File: src/rtl/frame_status_tx.sv
// frame_status_tx: once per video frame, snapshots a 32-bit status word on the falling edge
// of vsync and sends it to the host as a 5-byte UART 8N1 frame. The header byte is sent
// first, then the status word LSB byte first.
//
// Ports:
//   i_clk     system clock, rising edge
//   i_rst_n   asynchronous active-low reset
//   n_vsync   active-low vsync, already in the i_clk domain
//   i_enable  1 = a vsync falling edge starts a frame, 0 = edges are ignored
//   status    status word, sampled only on the trigger cycle
//   o_tx      UART TX line, idles high, driven straight from a flop
//   o_busy    high while a frame is being shifted out
//   o_drop    one-cycle pulse when a trigger arrives while busy
module frame_status_tx #(
  parameter int unsigned CLKS_PER_BIT = 104,
  parameter logic [7:0]  HEADER       = 8'hA5
) (
  input  logic        i_clk,
  input  logic        i_rst_n,
  input  logic        n_vsync,
  input  logic        i_enable,
  input  logic [31:0] status,
  output logic        o_tx,
  output logic        o_busy,
  output logic        o_drop
);

  localparam int unsigned   CntW     = $clog2(CLKS_PER_BIT);
  localparam logic [CntW-1:0] BaudLast = CntW'(CLKS_PER_BIT - 1);

  typedef enum logic [1:0] {StIdle, StStart, StData, StStop} state_e;

  state_e          state_q, state_d;
  logic [CntW-1:0] baud_q, baud_d;
  logic [2:0]      bit_q, bit_d;
  logic [2:0]      byte_q, byte_d;
  logic [31:0]     shadow_q, shadow_d;
  logic            tx_q, tx_d;
  logic            drop_q, drop_d;
  logic            vsync_q;

  logic       trigger;
  logic       busy;
  logic       baud_last;
  logic [2:0] bit_nxt;
  logic [7:0] cur_byte;

  assign trigger   = ~n_vsync & vsync_q & i_enable;
  assign busy      = (state_q != StIdle);
  assign baud_last = (baud_q == BaudLast);
  assign bit_nxt   = bit_q + 3'd1;

  always_comb begin
    case (byte_q)
      3'd0:    cur_byte = HEADER;
      3'd1:    cur_byte = shadow_q[7:0];
      3'd2:    cur_byte = shadow_q[15:8];
      3'd3:    cur_byte = shadow_q[23:16];
      default: cur_byte = shadow_q[31:24];
    endcase
  end

  // tx_d always carries the line level of the bit that the next state starts, so o_tx
  // changes on exactly the cycle the FSM moves to the next bit.
  always_comb begin
    state_d  = state_q;
    baud_d   = baud_q;
    bit_d    = bit_q;
    byte_d   = byte_q;
    shadow_d = shadow_q;
    tx_d     = tx_q;
    drop_d   = trigger & busy;

    case (state_q)
      StIdle: begin
        baud_d = '0;
        bit_d  = '0;
        byte_d = '0;
        tx_d   = 1'b1;
        if (trigger) begin
          shadow_d = status;
          state_d  = StStart;
          tx_d     = 1'b0;
        end
      end
      StStart: begin
        baud_d = baud_last ? '0 : baud_q + CntW'(1);
        if (baud_last) begin
          state_d = StData;
          bit_d   = '0;
          tx_d    = cur_byte[0];
        end
      end
      StData: begin
        baud_d = baud_last ? '0 : baud_q + CntW'(1);
        if (baud_last) begin
          if (bit_q == 3'd7) begin
            state_d = StStop;
            tx_d    = 1'b1;
          end else begin
            bit_d = bit_nxt;
            tx_d  = cur_byte[bit_nxt];
          end
        end
      end
      StStop: begin
        baud_d = baud_last ? '0 : baud_q + CntW'(1);
        if (baud_last) begin
          if (byte_q < 3'd4) begin
            state_d = StStart;
            byte_d  = byte_q + 3'd1;
            tx_d    = 1'b0;
          end else begin
            state_d = StIdle;
            baud_d  = '0;
            bit_d   = '0;
            byte_d  = '0;
            tx_d    = 1'b1;
          end
        end
      end
      default: begin
        state_d = StIdle;
        tx_d    = 1'b1;
      end
    endcase
  end

  always_ff @(posedge i_clk or negedge i_rst_n) begin
    if (!i_rst_n) begin
      state_q  <= StIdle;
      baud_q   <= '0;
      bit_q    <= '0;
      byte_q   <= '0;
      shadow_q <= '0;
      tx_q     <= 1'b1;
      drop_q   <= 1'b0;
      vsync_q  <= 1'b1;  // no false edge right after reset
    end else begin
      state_q  <= state_d;
      baud_q   <= baud_d;
      bit_q    <= bit_d;
      byte_q   <= byte_d;
      shadow_q <= shadow_d;
      tx_q     <= tx_d;
      drop_q   <= drop_d;
      vsync_q  <= n_vsync;
    end
  end

  assign o_tx   = tx_q;
  assign o_busy = busy;
  assign o_drop = drop_q;

endmodule

File: config.mk
export PLATFORM = ihp-sg13g2
export DESIGN_NAME = frame_status_tx
export DESIGN_NICKNAME = d
export VERILOG_FILES = /design/src/rtl/frame_status_tx.sv
export SDC_FILE = /design/constraint.sdc
export NUM_CORES = 1
export LEC_CHECK = 0
export BUFFER_PORTS_ARGS = -buffer_cell sg13g2_buf_2
export CAP_MARGIN = 30
export CORE_MARGIN = 22
export CORE_UTILIZATION = 30
export DETAILED_ROUTE_END_ITERATION = 16
export HOLD_SLACK_MARGIN = 0.02
export SLEW_MARGIN = 25
export SYNTH_ARGS = -nofsm -noshare
export SYNTH_HDL_FRONTEND = slang
export SYNTH_SLANG_ARGS = --single-unit
File: constraint.sdc
create_clock -name i_clk -period 1.2 [get_ports i_clk]
set_input_delay 0.12 -clock i_clk [delete_from_list [all_inputs] [get_ports i_clk]]
set_output_delay 0.12 -clock i_clk [all_outputs]
set_load 0.005 [all_outputs]
==> qor.yml <==
outcome:
  status: "completed"
drt:
  dr.pass1.iters: 4
  routed-via-count: 1853
  wl_um: 7784
  wl_per_cell_um: 24.71
  viasPerCell: 5.883
  ant_nets: 0
  drc: 0
  drt_iter0_markers: 105
flow_run:
  drv_cap: 0
worst_setup_path:
  crit_cells: 7
  slowest_delay_ps: 220
  startpoint: "baud_q[0]$_DFF_PN0_"
  r2r_start: "baud_q[0]$_DFF_PN0_"
  cp_common_cell: "o21ai_1"
  crit_buf_inv: 1
  rr_worst_depth: 7
  crit_chain: "and3_1, nand4_1, buf_2, o21ai_1, nand2_2, o21ai_1, nand2_1"
  worstSetupPathType: "flop to flop"
  critical_path.top_delay_family: "simple AND/OR/NAND/NOR gates"
  cp_max_fo: 4
  critPathCaptureType: "flop"
  worst_ep_required_time_ps: 1320
  cp_slowest_cell: "dfrbpq_1"
  arrival_ps: 1240
  start_kind: "flop"
power:
  finalPower_mw: 2.924
  p_leak_nw: 588.4
  power.density_nw_per_um2: 563.3
  vdd_drop_max_mv: 7.474
timing:
  whs_ps: 44.85
  final.setup_skew_ps: 4.930
  hold_violations: 0
  max_freq_mhz: 892.8
  finalCriticalPeriod_ps: 1120
  setup_violations: 0
  fanout_violations: 0
  worst_pin_slew_ps: 241.1
  setup-tns-final_ps: 0
  rsz0062_at_grt: "no"
  period_share_pct: 93.34
  drv_slew: 0
  max-slew-margin-rel_pct: 90.39
global_routing:
  grtUsageTotal_pct: 3.949
  grt_pass1_vias: 1980
  grt_start_max_net_pins: 9
  overflow: 0
  grt_pass1_wl_um: 12330
  antenna_found_initial: 0
clocking:
  cts_sinks: 50
  clk_latency_ps: 230
  cts.clk_slew.worst_paths_ps: 50
  cts_tree: "done"
  clk_path_buf_depth: 2
  cts-root-buf: "buf_4"
  cts_buffers: 9
  htree_num_levels: 3
yosys:
  ys_seq_area_share_pct: 55.20
  synth_cells: 236
  syn_area_per_cell_um2: 18.81
  syn-cell-area_um2: 4438
  yosysUniqueCellTypes: 30
  synth_warnings: 1
  ys_seq_elements: 50
  yosys_most_used_dff: "dfrbpq_1"
  syn_nets: 272
final_layout:
  syn2layout_area_growth_pct: 16.97
  layout-drive-gt1-share_pct: 20.32
  nets: 347
  fillers: 900
  fin_cells: 315
  num_antenna_cells: 0
die:
  die_y_um: 165.6
  core_um2: 14230
  tap_cells: 0
  num_rows: 31
  fp.dieArea_um2: 27430
  num_io_pins: 39
  die_w_um: 165.6
  initial_core_util_pct: 31.19
hold_path:
  hp-start: "status[2]"
  worstHoldPathType: "input port to flop"
  hold_path_depth: 3
placed_design:
  finalWeightedCongestion: 0.5095
  portBuffers: 38
  place_hpwl_um: 6174
  dpl.cell_count: 296
## cell usage after synthesis, drive strengths merged, types with 2 or more instances
library cell | instances | area [um2]
dfrbpq | 50 | 2449
mux2 | 32 | 582.4
o21ai | 23 | 208.7
nand2 | 19 | 141.5
inv | 17 | 92.53
nor2 | 13 | 97.98
a21oi | 11 | 99.79
buf | 11 | 105.2
a22oi | 9 | 97.64
and2 | 8 | 72.58
nor2b | 8 | 76.20
nor3 | 7 | 63.50
a221oi | 6 | 87.09
nand3 | 4 | 36.29
xnor2 | 4 | 58.06
nor4 | 3 | 43.55
a21o | 2 | 25.40
nand2b | 2 | 18.14
nand4 | 2 | 21.77
or2 | 2 | 18.14
## area by class of cell
class | count | area [um2] | area share [%]
multi-input cells | 158 | 1796 | 34.60
inverters | 17 | 92.53 | 1.783
clock buffers | 9 | 130.6 | 2.517
clock inverters | 6 | 32.66 | 0.6292
repair buffers | 75 | 687.7 | 13.25
flip-flops and latches | 50 | 2451 | 47.22
## worst reg2reg max path: cells and delay by family, from the launching register on
family          cells  stage delay [ps]
simple gates        4              430
compound gates      2              230
flops               1              220
buf+inv             1              120
## through the flow
step                instance area (um2)  setup WS (ps)  util, %
global route                       5191          1.205    36.48
floorplan                          4438          64.96        -
detailed placement                 4981          32.32    35.00
finish                             5191          79.91    36.48
global placement                   4981          68.73    35.00
CTS                                5160          9.028    36.26
## cells in the final DEF (no fill, tap or decap), types with 3 or more instances in the layout
cell type  synthesis  layout
dfrbpq_1          50      49
nand2_1           18      18
nand3_1            4       4
xnor2_1            4       4
a22oi_1            9       9
buf_4              0      10
buf_2              5      43
inv_1             17      23
and2_1             8       7
nor2_1            12      12
buf_8              1       3
o21ai_1           23      23
nor2b_1            7       6
buf_1              5      27
a21oi_1           11      11
a221oi_1           6       6
mux2_1            31      31
nor3_1             7       7
## routing by layer
layer	track usage, %	wire length [um]	part of all wire (%)
Metal4	0	44	0.57
Metal5	0	0	0
Metal2	10.07	4260	55
Metal3	6.186	3479	45
## final timing paths
path                                             to  slack [ps]
max in group asynchronous  shadow_q[14]$_DFFE_PN0P_         670
max                            bit_q[2]$_DFFE_PN0P_          80
min reg2reg                     baud_q[0]$_DFF_PN0_         300
min in group asynchronous       baud_q[6]$_DFF_PN0_         150
max reg2reg                    bit_q[2]$_DFFE_PN0P_          80
min                         shadow_q[2]$_DFFE_PN0P_          40
## state kept, by name, indices dropped and copies added, names as in the netlist
| signal | cells |
|---|---|
| shadow_q | 32 |
| baud_q | 7 |
| bit_q | 3 |
| byte_q | 3 |
| state_q | 2 |
| o_drop | 1 |
| o_tx | 1 |
| vsync_q | 1 |
## cells by family (layout without fill, tap and decap cells)
group           count (synthesis)  in the layout  share of synthesized area [%]
flops                          50             50                          55.20
simple gates                   70             70                          13.90
buf+inv                        28            107                          4.457
mux                            32             32                          13.12
xor+xnor                        5              5                          1.635
compound gates                 51             51                          11.69
## timing repair
action	in CTS	in global routing
hold buffers	1	0
hold endpoints to repair	1	0
gates resized for setup	0	4
setup endpoints to repair	0	5
setup buffers	0	3
## power breakdown
part	internal (mW)	switching [mW]	total [mW]
Clock	0.291	0.356	0.648
Sequential	2.20	0.000399	2.20
Combinational	0.0382	0.0330	0.0712
Total	2.53	0.390	2.92
No activity file was read; power rests on OpenSTA's default activity.
